`config.mk`:
```
export PLATFORM = ihp-sg13g2
export DESIGN_NAME = fir_mac_sequencer
export DESIGN_NICKNAME = d
export VERILOG_FILES = /design/src/rtl/fir_mac_sequencer.sv
export SDC_FILE = /design/constraint.sdc
export NUM_CORES = 1
export LEC_CHECK = 0
export ABC_AREA = 1
export ABC_CLOCK_PERIOD_IN_PS = 900
export BUFFER_PORTS_ARGS = -buffer_cell sg13g2_buf_2
export CORE_MARGIN = 17
export CORE_UTILIZATION = 41
export CTS_CLUSTER_SIZE = 6
export DETAILED_ROUTE_END_ITERATION = 10
export MAX_ROUTING_LAYER = Metal4
export PLACE_DENSITY_LB_ADDON = 0.12
export SLEW_MARGIN = 20
export SYNTH_ARGS = -nofsm -noshare
export SYNTH_HDL_FRONTEND = slang
export SYNTH_SLANG_ARGS = --single-unit
export TNS_END_PERCENT = 10
```
`constraint.sdc`:
```
create_clock -name clk -period 0.9 [get_ports clk]
set_input_delay 0.18 -clock clk [delete_from_list [all_inputs] [get_ports clk]]
set_output_delay 0.18 -clock clk [all_outputs]
set_load 0.05 [all_outputs]
```
`src/rtl/fir_mac_sequencer.sv`:
```
// fir_mac_sequencer: control sequencer for a time-multiplexed single-MAC FIR (delay-line clear, sample write, tap walk, flush, result strobe)
// ports: clk, reset (async, active-high), coef_ready, sample_valid in; busy, overrun, dl_wren, dl_zero, dl_waddr (delay-line write),
//        dl_raddr, coef_raddr (tap reads), acc_clr, acc_en (accumulator control), out_valid (result strobe) out
module fir_mac_sequencer #(
  parameter int NTAPS = 61,
  parameter int AW = 6,
  parameter int LAT = 2
) (
  input  logic          clk,
  input  logic          reset,
  input  logic          coef_ready,
  input  logic          sample_valid,
  output logic          busy,
  output logic          overrun,
  output logic          dl_wren,
  output logic          dl_zero,
  output logic [AW-1:0] dl_waddr,
  output logic [AW-1:0] dl_raddr,
  output logic [AW-1:0] coef_raddr,
  output logic          acc_clr,
  output logic          acc_en,
  output logic          out_valid
);
  localparam logic [AW-1:0] LAST = AW'(NTAPS - 1);
  localparam int FW = LAT > 1 ? $clog2(LAT) : 1;
  localparam logic [FW-1:0] FLAST = FW'(LAT - 1);
  typedef enum logic [2:0] {CLEAR, IDLE, WRITE, MAC, FLUSH, DONE} state_t;
  state_t state, nxt;
  logic [AW-1:0] wptr, k;
  logic [FW-1:0] fc;
  logic [LAT-1:0] sh;
  logic abort;
  always_comb begin
    abort = (state == WRITE || state == MAC || state == FLUSH) && !coef_ready;
    nxt = state;
    case (state)
      CLEAR:   nxt = k == LAST ? IDLE : CLEAR;
      IDLE:    nxt = sample_valid && coef_ready ? WRITE : IDLE;
      WRITE:   nxt = MAC;
      MAC:     nxt = coef_raddr == LAST ? FLUSH : MAC;
      FLUSH:   nxt = fc == FLAST ? DONE : FLUSH;
      DONE:    nxt = IDLE;
      default: nxt = CLEAR;
    endcase
    if (abort) nxt = IDLE;
  end
  always_ff @(posedge clk or posedge reset) begin
    if (reset) begin
      state      <= CLEAR;
      wptr       <= '0;
      k          <= '0;
      fc         <= '0;
      sh         <= '0;
      overrun    <= 1'b0;
      dl_raddr   <= '0;
      coef_raddr <= '0;
    end else begin
      state   <= nxt;
      overrun <= sample_valid && state != IDLE;
      sh      <= abort ? '0 : LAT'({sh, state == MAC});
      k       <= state == CLEAR && k != LAST ? k + 1'b1 : '0;
      fc      <= state == FLUSH ? fc + 1'b1 : '0;
      if (state == WRITE) begin
        coef_raddr <= '0;
        dl_raddr   <= wptr;
      end else if (state == MAC && coef_raddr != LAST) begin
        coef_raddr <= coef_raddr + 1'b1;
        dl_raddr   <= dl_raddr == '0 ? LAST : dl_raddr - 1'b1;
      end
      if (state == DONE || abort) wptr <= wptr == LAST ? '0 : wptr + 1'b1;
    end
  end
  assign busy      = state != IDLE;
  assign dl_wren   = state == CLEAR || state == WRITE;
  assign dl_zero   = state == CLEAR;
  assign dl_waddr  = state == CLEAR ? k : wptr;
  assign acc_clr   = state == WRITE;
  assign acc_en    = sh[LAT-1];
  assign out_valid = state == DONE;
endmodule

```
==> run metrics, run 1 <==
Yosys top cell by area dfrbpq_1; area occupied by multi-input gates 1350 sq um; mean routed wirelength per cell 19.6 um; number of vias per cell 5.32; DP Worst Slack -0.0383 ns; initial antenna violation count 0; status finished with violations; flop-to-flop setup slack -0.11 ns; Core Region 7220 sq um; top cells by area, synth dfrbpq_1 (49%), nand2_1 (8.8%), nor2_1 (7.2%); synthesized area 3120 sq um; Longest Clk Path Bufs 2; filler cell count 437; I/O pins 29; Hold Vio Cnt, Final 0; final setup violation count 36; placed cells 289; GPL Wtd Cong 0.626; Nets 311; Synth top area share 48.6%; Congestion Overflow GR 0; area delta synth->final 32.2%; final WL 6060 um; Yosys reg bits 31; peak supply drop 0.00813 V; WP data arrival 0.96 ns; Tmin final 1.14 ns; chip width 121 um; average cell area after synthesis 14.3 sq um; FF-to-FF path depth 7; # rows 22; DR DRC count 0; Min-Delay Path Class in -> reg; Final Worst Setup Slack -0.235 ns; Max Clk Rate 0.881 GHz; part of the cycle the worst path needs 126%; Worst setup EP type output port; slew margin rel. 88.5%; sequential standard cell area 1530 sq um; Post-DP HPWL 4560 um; largest net degree at the start of global routing 9; via count 1649; setup TNS -3.32 ns; Metal3 Wirelength 2760 um; Clock Skew 0.00525 ns; sequential-to-total area share from yosys stat 48.6%; number of CTS-inserted buffers 9; Metal4 routed wirelength 33 um; Iter 0 DRT Violations 87; CTS tree done; DIE AREA 14700 sq um; Mapped Nets 223; P per Cell Area 1610 nW/um^2; synthesized instance count 219; 1st-pass router iterations 4; # Taps 0; Max-cap violations 0; proportion of layout cells with a drive suffix above 1 27.1%; Critical Setup Path Class reg -> out; Critical Path RT 0.72 ns; later-pin clock latency in the skew report 0.22 ns; first-pass GRT wire length 9920 um; WHS Path Cells 2; Port Buf Inserts 28; P_leak 212 nW; clock transition at the registers of the reported paths 0.04 ns; pins over their fanout limit 0; Worst Setup Start Kind flip-flop; clk sinks 31; fin. max-slew vios 0; RSZ-0062 raised after global routing true; worst slew pin tran 0.288 ns; die span in y 121 um; library cells used by synthesis 26; root buf cell buf_4; crit path max fanout 6; starting density of the core 43.2%; H-tree levels 3; Synth warnings 1; failing checks negative setup slack; ANT cells 0; GRT Total Usage 8.56%; fin cells 310; vias in the first global route 1773; final antenna-violating net count 0; Metal2 WL 3270 um
[worst max-delay path, stage by stage (launching register included)]
cell and delay [ns]:
dfrbpq_2 0.19, nor2_2 0.07, nand2_2 0.10, buf_8 0.11, o21ai_1 0.11, buf_4 0.16
[cell usage after synthesis, drive strengths merged]
master and instances:
o21ai 15, nand2b 5, nor3 9, inv 33, nor2b 4, nand4 3, and2 1, mux2 1
nand2 43, buf 4, nor2 32, xnor2 1, nor4 1, xor2 2, nand3 13, a21oi 21
dfrbpq 31
[through the flow]
| step | hold WS [ns] | util, % | total power, mW | cell area [sq um] |
|---|---|---|---|---|
| 3_5_place_dp | 0.252 | 51.3 | 5.47 | 3710 |
| 5_1_grt | 0.100 | 57.2 | 7.04 | 4130 |
| 4_1_cts | 0.118 | 55.8 | 6.51 | 4030 |
| 3_3_place_gp | 0.248 | 51.3 | 5.44 | 3710 |
| 2_1_floorplan | 0.235 | - | 4.69 | 3170 |
| 6_report | 0.129 | 57.2 | 6.63 | 4130 |
[placed cells by master, fill, tap and decap left out, drive strengths merged, types with 2 or more instances in the layout]
cell type  synthesis  layout
xor2               2       2
nand4              3       3
buf                4      94
inv               33      34
nand3             13      13
nand2b             5       5
nor3               9       9
nand2             43      43
a21oi             21      21
nor2b              4       4
o21ai             15      15
nor2              32      32
dfrbpq            31      31
[final timing paths]
kind / start / to
max in group asynchronous: reset / coef_raddr[0]
min: sample_valid / overrun
max reg2reg: state[0] / coef_raddr[0]
max: state[2] / dl_waddr[4]
min in group asynchronous: reset / wptr[4]
min reg2reg: fc / fc
[cells by family (layout without fill, tap and decap cells)]
group | Yosys count | count (layout) | share of synthesized area, %
xor gates and xnor gates | 3 | 3 | 1.39
muxes | 1 | 1 | 0.581
AOI/OAI and AO/OA | 36 | 36 | 10.8
buffers and inverters | 37 | 128 | 9.64
and+or+nand+nor | 111 | 111 | 29.0
DFF | 31 | 31 | 48.6
[per-layer routing]
layer / share of wire [%] / track usage (%)
Metal2: 54 / 14.4
Metal3: 46 / 10.7
Metal4: 0.54 / 0
Metal5: 0 / -
[sequential cells by signal, indices dropped and copies added, names as in the netlist]
signal,flops
coef_raddr,6
dl_raddr,6
sh,2
state,3
wptr,6
k,6
fc,1
overrun,1
[repair_timing]
action / in CTS / in global routing
pin swaps: 3 / 6
setup buffers: 4 / 3
hold endpoints to repair: 0 / 0
hold buffers: 0 / 0
resized for setup: 21 / 17
setup endpoints to repair: 27 / 41
[report_power, final]
| group | switching [mW] | internal (mW) |
|---|---|---|
| clock network | 0.343 | 0.418 |
| registers | 0.207 | 2.47 |
| logic | 1.94 | 1.26 |
[final cells by class]
class	count	share of cell area, %
Sequential cell	31	37.0
Timing Repair Buffer	81	21.3
Clock inverter	1	0.132
Multi-Input combinational cell	151	32.8
Clock buffer	13	3.87
Inverter	33	4.96
No activity file was read; power rests on OpenSTA's default activity.
==> inputs of run 2 (changes only) <==
--- a/config.mk
+++ b/config.mk
@@ -12,7 +12,6 @@
 export CORE_UTILIZATION = 41
 export CTS_CLUSTER_SIZE = 6
 export DETAILED_ROUTE_END_ITERATION = 10
-export MAX_ROUTING_LAYER = Metal4
 export PLACE_DENSITY_LB_ADDON = 0.12
 export SLEW_MARGIN = 20
 export SYNTH_ARGS = -nofsm -noshare
==> run 2 against run 1 <==
Compared with the run above: the flow still finishes with violations (negative setup slack); core utilization is 0.10 points higher; first-iteration DRC count decreased by 4.6%; global-route usage down 2.4 points; power is 0.26% higher; cell area increased by 0.18%; non-clock buffer count unchanged; routed wire length about the same; final cell count stayed put; flip-flop and latch count did not move; sequential power is essentially flat; worst hold slack about the same; critical endpoint is now dl_waddr[3]; largest cell class unchanged; highest routed layer unchanged.
==> run metrics, run 2 (same netlist as run 1, synthesis figures left out) <==
CP Depth 5 (unchanged); CTS tree done (unchanged); Iter 0 DRT Violations 83 (was 87); commonest cells after routing, fill and taps aside buf_1 (38), nand2_1 (34), inv_1 (30), dfrbpq_1 (27), buf_2 (26) (was buf_1 (39), nand2_1 (34), inv_1 (30), dfrbpq_1 (27), buf_2 (26)); final WL 6070 um (was 6060 um); Worst setup EP type output port (unchanged); Post-DP HPWL 4560 um (unchanged); part of the cycle the worst path needs 126% (about the same); Min-Delay Path Class in -> reg (unchanged); sequential standard cell area 1530 sq um (unchanged); placed cells 289 (unchanged); via count 1651 (was 1649); final antenna-violating net count 0 (unchanged); root buf cell buf_4 (unchanged); fin. max-slew vios 0 (unchanged); area occupied by multi-input gates 1350 sq um (unchanged); fin cells 310 (unchanged); 1st-pass router iterations 4 (unchanged); Critical Path RT 0.72 ns (about the same); Longest Clk Path Bufs 2 (unchanged); WP buf/inv 2 (unchanged); final setup violation count 36 (unchanged); number of vias per cell 5.33 (was 5.32); H-tree levels 3 (unchanged); later-pin clock latency in the skew report 0.22 ns (about the same); mean routed wirelength per cell 19.6 um (about the same); DP Worst Slack -0.0383 ns (unchanged); I/O pins 29 (unchanged); GRT Total Usage 6.18% (was 8.56%); Nets 311 (unchanged); critical path launch point state[2] (unchanged); P per Cell Area 1610 nW/um^2 (about the same); # rows 22 (unchanged); Max Clk Rate 0.880 GHz (was 0.881 GHz); Core Region 7220 sq um (unchanged); crit path max fanout 6 (unchanged); starting density of the core 43.2% (unchanged); filler cell count 437 (unchanged); slew margin rel. 88.5% (about the same); die span in y 121 um (unchanged); Critical Setup Path Class reg -> out (unchanged); cell chain of the critical path nor2_2 -> nand2_2 -> buf_8 -> o21ai_1 -> buf_4 (unchanged); # Taps 0 (unchanged); Final Worst Setup Slack -0.236 ns (was -0.235 ns); WHS Path Cells 2 (unchanged); clk sinks 31 (unchanged); DIE AREA 14700 sq um (unchanged); HP Start sample_valid (unchanged); area delta synth->final 32.4% (was 32.2%); peak supply drop 0.00814 V (was 0.00813 V); largest net degree at the start of global routing 9 (unchanged); CP max stage cell dfrbpq_2 (unchanged); failing checks negative setup slack (unchanged); Tmin final 1.14 ns (about the same); slowest stage delay, CP 0.19 ns (about the same); FF-to-FF path depth 7 (unchanged); WP data arrival 0.96 ns (about the same); first-pass GRT wire length 9910 um (was 9920 um); Core Util, Final 57.3% (was 57.2%); number of CTS-inserted buffers 9 (unchanged); RR Startpoint state[0] (unchanged); Worst Setup Start Kind flip-flop (unchanged); Clock Skew 0.00535 ns (was 0.00525 ns); Max-cap violations 0 (unchanged); Top Family by Delay on Critical Path buffers and inverters (unchanged); GPL Wtd Cong 0.505 (was 0.626); status finished with violations (unchanged); P_leak 212 nW (about the same); CTS hold repair buffers 0 (unchanged); proportion of layout cells with a drive suffix above 1 27.4% (was 27.1%); most common cell after layout, fill and taps aside buf_1 (unchanged); RSZ-0062 raised after global routing true (unchanged); Congestion Overflow GR 0 (unchanged); worst slew pin tran 0.288 ns (about the same); ANT cells 0 (unchanged); DR DRC count 0 (unchanged); chip width 121 um (unchanged); pins over their fanout limit 0 (unchanged); Hold Vio Cnt, Final 0 (unchanged); Port Buf Inserts 28 (unchanged); vias in the first global route 1759 (was 1773); clock transition at the registers of the reported paths 0.04 ns (about the same); initial antenna violation count 0 (unchanged)
run 2: worst register-to-register path: stages (launching register included):
cell and delay (ns):
dfrbpq_2 0.23, buf_8 0.10, nand3_1 0.12, nand2b_1 0.14
nand2_2 0.10, buf_2 0.11, nor2_1 0.03, a21oi_1 0.06
run 2: per-layer routing:
metal / global-route usage [%] / routed length [um] / share of wire (%)
Metal3: 10.7 / 2740 / 45
Metal4: 0 / 41 / 0.68
Metal5: 0 / 0 / 0
Metal2: 14.5 / 3280 / 54
run 2: cell type report:
type / count / share of cell area [%]
Clock inverter: 1 / 0.132
Inverter: 33 / 4.96
Sequential cell: 31 / 36.9
Clock buffer: 13 / 3.86
Timing Repair Buffer: 81 / 21.4
Multi-Input combinational cell: 151 / 32.7
run 2: timing repair:
action                                  in CTS  in global routing
setup buffers                                4                  3
hold endpoints to repair                     0                  0
pin swaps                                    3                  6
resized for setup                           21                 19
endpoints found under the setup margin      27                 42
run 2: final timing paths:
| path | end | slack [ns] |
|---|---|---|
| min in group asynchronous | wptr[4] | 0.27 |
| setup reg to reg | coef_raddr[0] | -0.11 |
| hold reg to reg | fc | 0.26 |
| hold / removal | overrun | 0.13 |
| setup / recovery | dl_waddr[3] | -0.24 |
| max in group asynchronous | coef_raddr[0] | 0.41 |
run 2: report_power, final:
| group | internal (mW) | switching [mW] |
|---|---|---|
| registers | 2.47 | 0.207 |
| logic | 1.27 | 1.94 |
| clock network | 0.418 | 0.342 |
run 2: per-stage QoR:
stage / instance area [sq um] / hold slack [ns] / power (mW) / setup TNS (ns)
5_1_grt: 4140 / 0.0986 / 7.06 / -6.12
3_3_place_gp: 3710 / 0.248 / 5.44 / -0.0562
3_5_place_dp: 3710 / 0.252 / 5.47 / -0.166
4_1_cts: 4030 / 0.118 / 6.51 / -3.36
2_1_floorplan: 3170 / 0.235 / 4.69 / -2.95
6_report: 4140 / 0.129 / 6.65 / -3.42
==> inputs of run 3 (changes only) <==
==> constraint.sdc (replaced) <==
create_clock -name clk -period 0.9 [get_ports clk]
set_input_delay 0.045 -clock clk [delete_from_list [all_inputs] [get_ports clk]]
set_output_delay 0.045 -clock clk [all_outputs]
set_load 0.05 [all_outputs]
==> run 3 against run 2 <==
Compared with the run above: clock skew about the same; via count up 3.0%; non-clock buffer count up 13; combinational power about the same; the flow still finishes with violations (negative setup slack); largest power group unchanged; core utilization up 1.2 points; power up 1.1%; cell area up 2.1%; register-to-register slack better by 0.04 ns.
==> run metrics, run 3 (same netlist as run 1, synthesis figures left out) <==
Congestion Overflow GR 0 (unchanged); filler cell count 426 (was 437); largest net degree at the start of global routing 9 (unchanged); Clock Skew 0.00520 ns (was 0.00535 ns); crit path max fanout 8 (was 6); peak supply drop 0.0154 V (was 0.00814 V); clk sinks 31 (unchanged); sequential standard cell area 1530 sq um (about the same); setup TNS -1.32 ns (was -3.42 ns); Nets 324 (was 311); P_leak 208 nW (was 212 nW); vias in the first global route 1726 (was 1759); 1st-pass router iterations 4 (unchanged); most common cell after layout, fill and taps aside buf_1 (unchanged); fin. max-slew vios 0 (unchanged); initial antenna violation count 0 (unchanged); WP buf/inv 2 (unchanged); CP max stage cell dfrbpq_2 (unchanged); RSZ-0062 raised after global routing true (unchanged); WP data arrival 0.94 ns (was 0.96 ns); worst slew pin tran 0.286 ns (was 0.288 ns); post-layout total power 6.73 mW (was 6.65 mW); Worst setup EP type output port (unchanged); I/O pins 29 (unchanged); pins over their fanout limit 0 (unchanged); # rows 22 (unchanged); Final Worst Setup Slack -0.0803 ns (was -0.236 ns); RR Startpoint state[1] (was state[0]); Port Buf Inserts 28 (unchanged); Worst Setup Start Kind flip-flop (unchanged); chip width 121 um (unchanged); Max-cap violations 0 (unchanged); die span in y 121 um (unchanged); failing checks negative setup slack (unchanged); ANT cells 0 (unchanged); area occupied by multi-input gates 1370 sq um (was 1350 sq um); GPL Wtd Cong 0.508 (was 0.505); final antenna-violating net count 0 (unchanged); Min-Delay Path Class in -> async (was in -> reg); final setup violation count 29 (was 36); P per Cell Area 1590 nW/um^2 (was 1610 nW/um^2); DIE AREA 14700 sq um (unchanged); clock transition at the registers of the reported paths 0.04 ns (about the same); proportion of layout cells with a drive suffix above 1 27.1% (was 27.4%); commonest cells after routing, fill and taps aside buf_1 (55), nand2_1 (33), inv_1 (30), buf_2 (26), nor2_1 (25) (was buf_1 (38), nand2_1 (34), inv_1 (30), dfrbpq_1 (27), buf_2 (26)); first-pass GRT wire length 9990 um (was 9910 um); Post-DP HPWL 4530 um (was 4560 um); Iter 0 DRT Violations 89 (was 83); Area after DPL 3690 sq um (was 3710 sq um); via count 1700 (was 1651); final instance area 4220 sq um (was 4140 sq um); number of CTS-inserted buffers 9 (unchanged); # Taps 0 (unchanged); area delta synth->final 35.2% (was 32.4%); Longest Clk Path Bufs 2 (unchanged); flop-to-flop setup slack -0.07 ns (was -0.11 ns); starting density of the core 43.2% (unchanged); part of the cycle the worst path needs 109% (was 126%); DP Worst Slack -0.0606 ns (was -0.0383 ns); GRT Total Usage 6.18% (about the same); Hold Vio Cnt, Final 0 (unchanged); Tmin final 0.980 ns (was 1.14 ns); Max Clk Rate 1.02 GHz (was 0.880 GHz); Core Region 7220 sq um (unchanged); later-pin clock latency in the skew report 0.23 ns (was 0.22 ns); Critical Path RT 0.85 ns (was 0.72 ns); WHS 0.131 ns (was 0.129 ns); number of vias per cell 5.23 (was 5.33); cell chain of the critical path nor2_2 -> nand2_2 -> buf_8 -> o21ai_1 -> buf_4 (unchanged); Top Family by Delay on Critical Path buffers and inverters (unchanged); mean routed wirelength per cell 19.0 um (was 19.6 um); status finished with violations (unchanged); root buf cell buf_4 (unchanged); slowest stage delay, CP 0.19 ns (about the same); CTS tree done (unchanged); slew margin rel. 88.6% (was 88.5%); final WL 6160 um (was 6070 um); DR DRC count 0 (unchanged); critical path launch point state[2] (unchanged); Critical Setup Path Class reg -> out (unchanged); H-tree levels 3 (unchanged)
[run 3: metrics by stage]
step | util, % | std cells
2_1_floorplan | - | 219
3_3_place_gp | 51.1 | 291
3_5_place_dp | 51.1 | 291
4_1_cts | 56.5 | 315
5_1_grt | 58.5 | 325
6_report | 58.5 | 325
[run 3: final timing paths]
check | endpoint | cells after the start
max in group asynchronous | dl_raddr[2] | 3
max reg2reg | wptr[5] | 8
min | wptr[5] | 2
min reg2reg | fc | 1
min in group clk | fc | 1
max | dl_waddr[4] | 5
[run 3: worst reg2reg max path, delay by kind of cell, from the launching register on]
kind,cells,stage delay [ns]
AO/OA/AOI/OAI,1,0.09
buffers and inverters,4,0.32
flip-flops,1,0.20
AND/OR/NAND/NOR,3,0.23
[run 3: where the power goes]
| part | switching (mW) | internal, mW | total, mW |
|---|---|---|---|
| logic | 1.95 | 1.27 | 3.22 |
| registers | 0.210 | 2.48 | 2.69 |
| clock network | 0.370 | 0.444 | 0.814 |
[run 3: layout make-up]
cell class / count / area share [%]
Multi-Input combinational cell: 151 / 32.5
Timing Repair Buffer: 94 / 22.1
Clock buffer: 15 / 4.12
Sequential cell: 31 / 36.3
Clock inverter: 1 / 0.129
Inverter: 33 / 4.85
[run 3: what timing repair did]
action | CTS | global route
pin swaps | 6 | 7
endpoints found under the hold margin | 2 | 0
setup endpoints to repair | 31 | 36
setup buffers | 6 | 10
hold buffers | 2 | 0
resized for setup | 23 | 19
[run 3: routing by layer]
layer	wire length, um	part of all wire, %	GRT usage, %
Metal2	3490	57	15.8
Metal3	2620	43	9.63
Metal4	39	0.63	0
Metal5	7	0.11	0
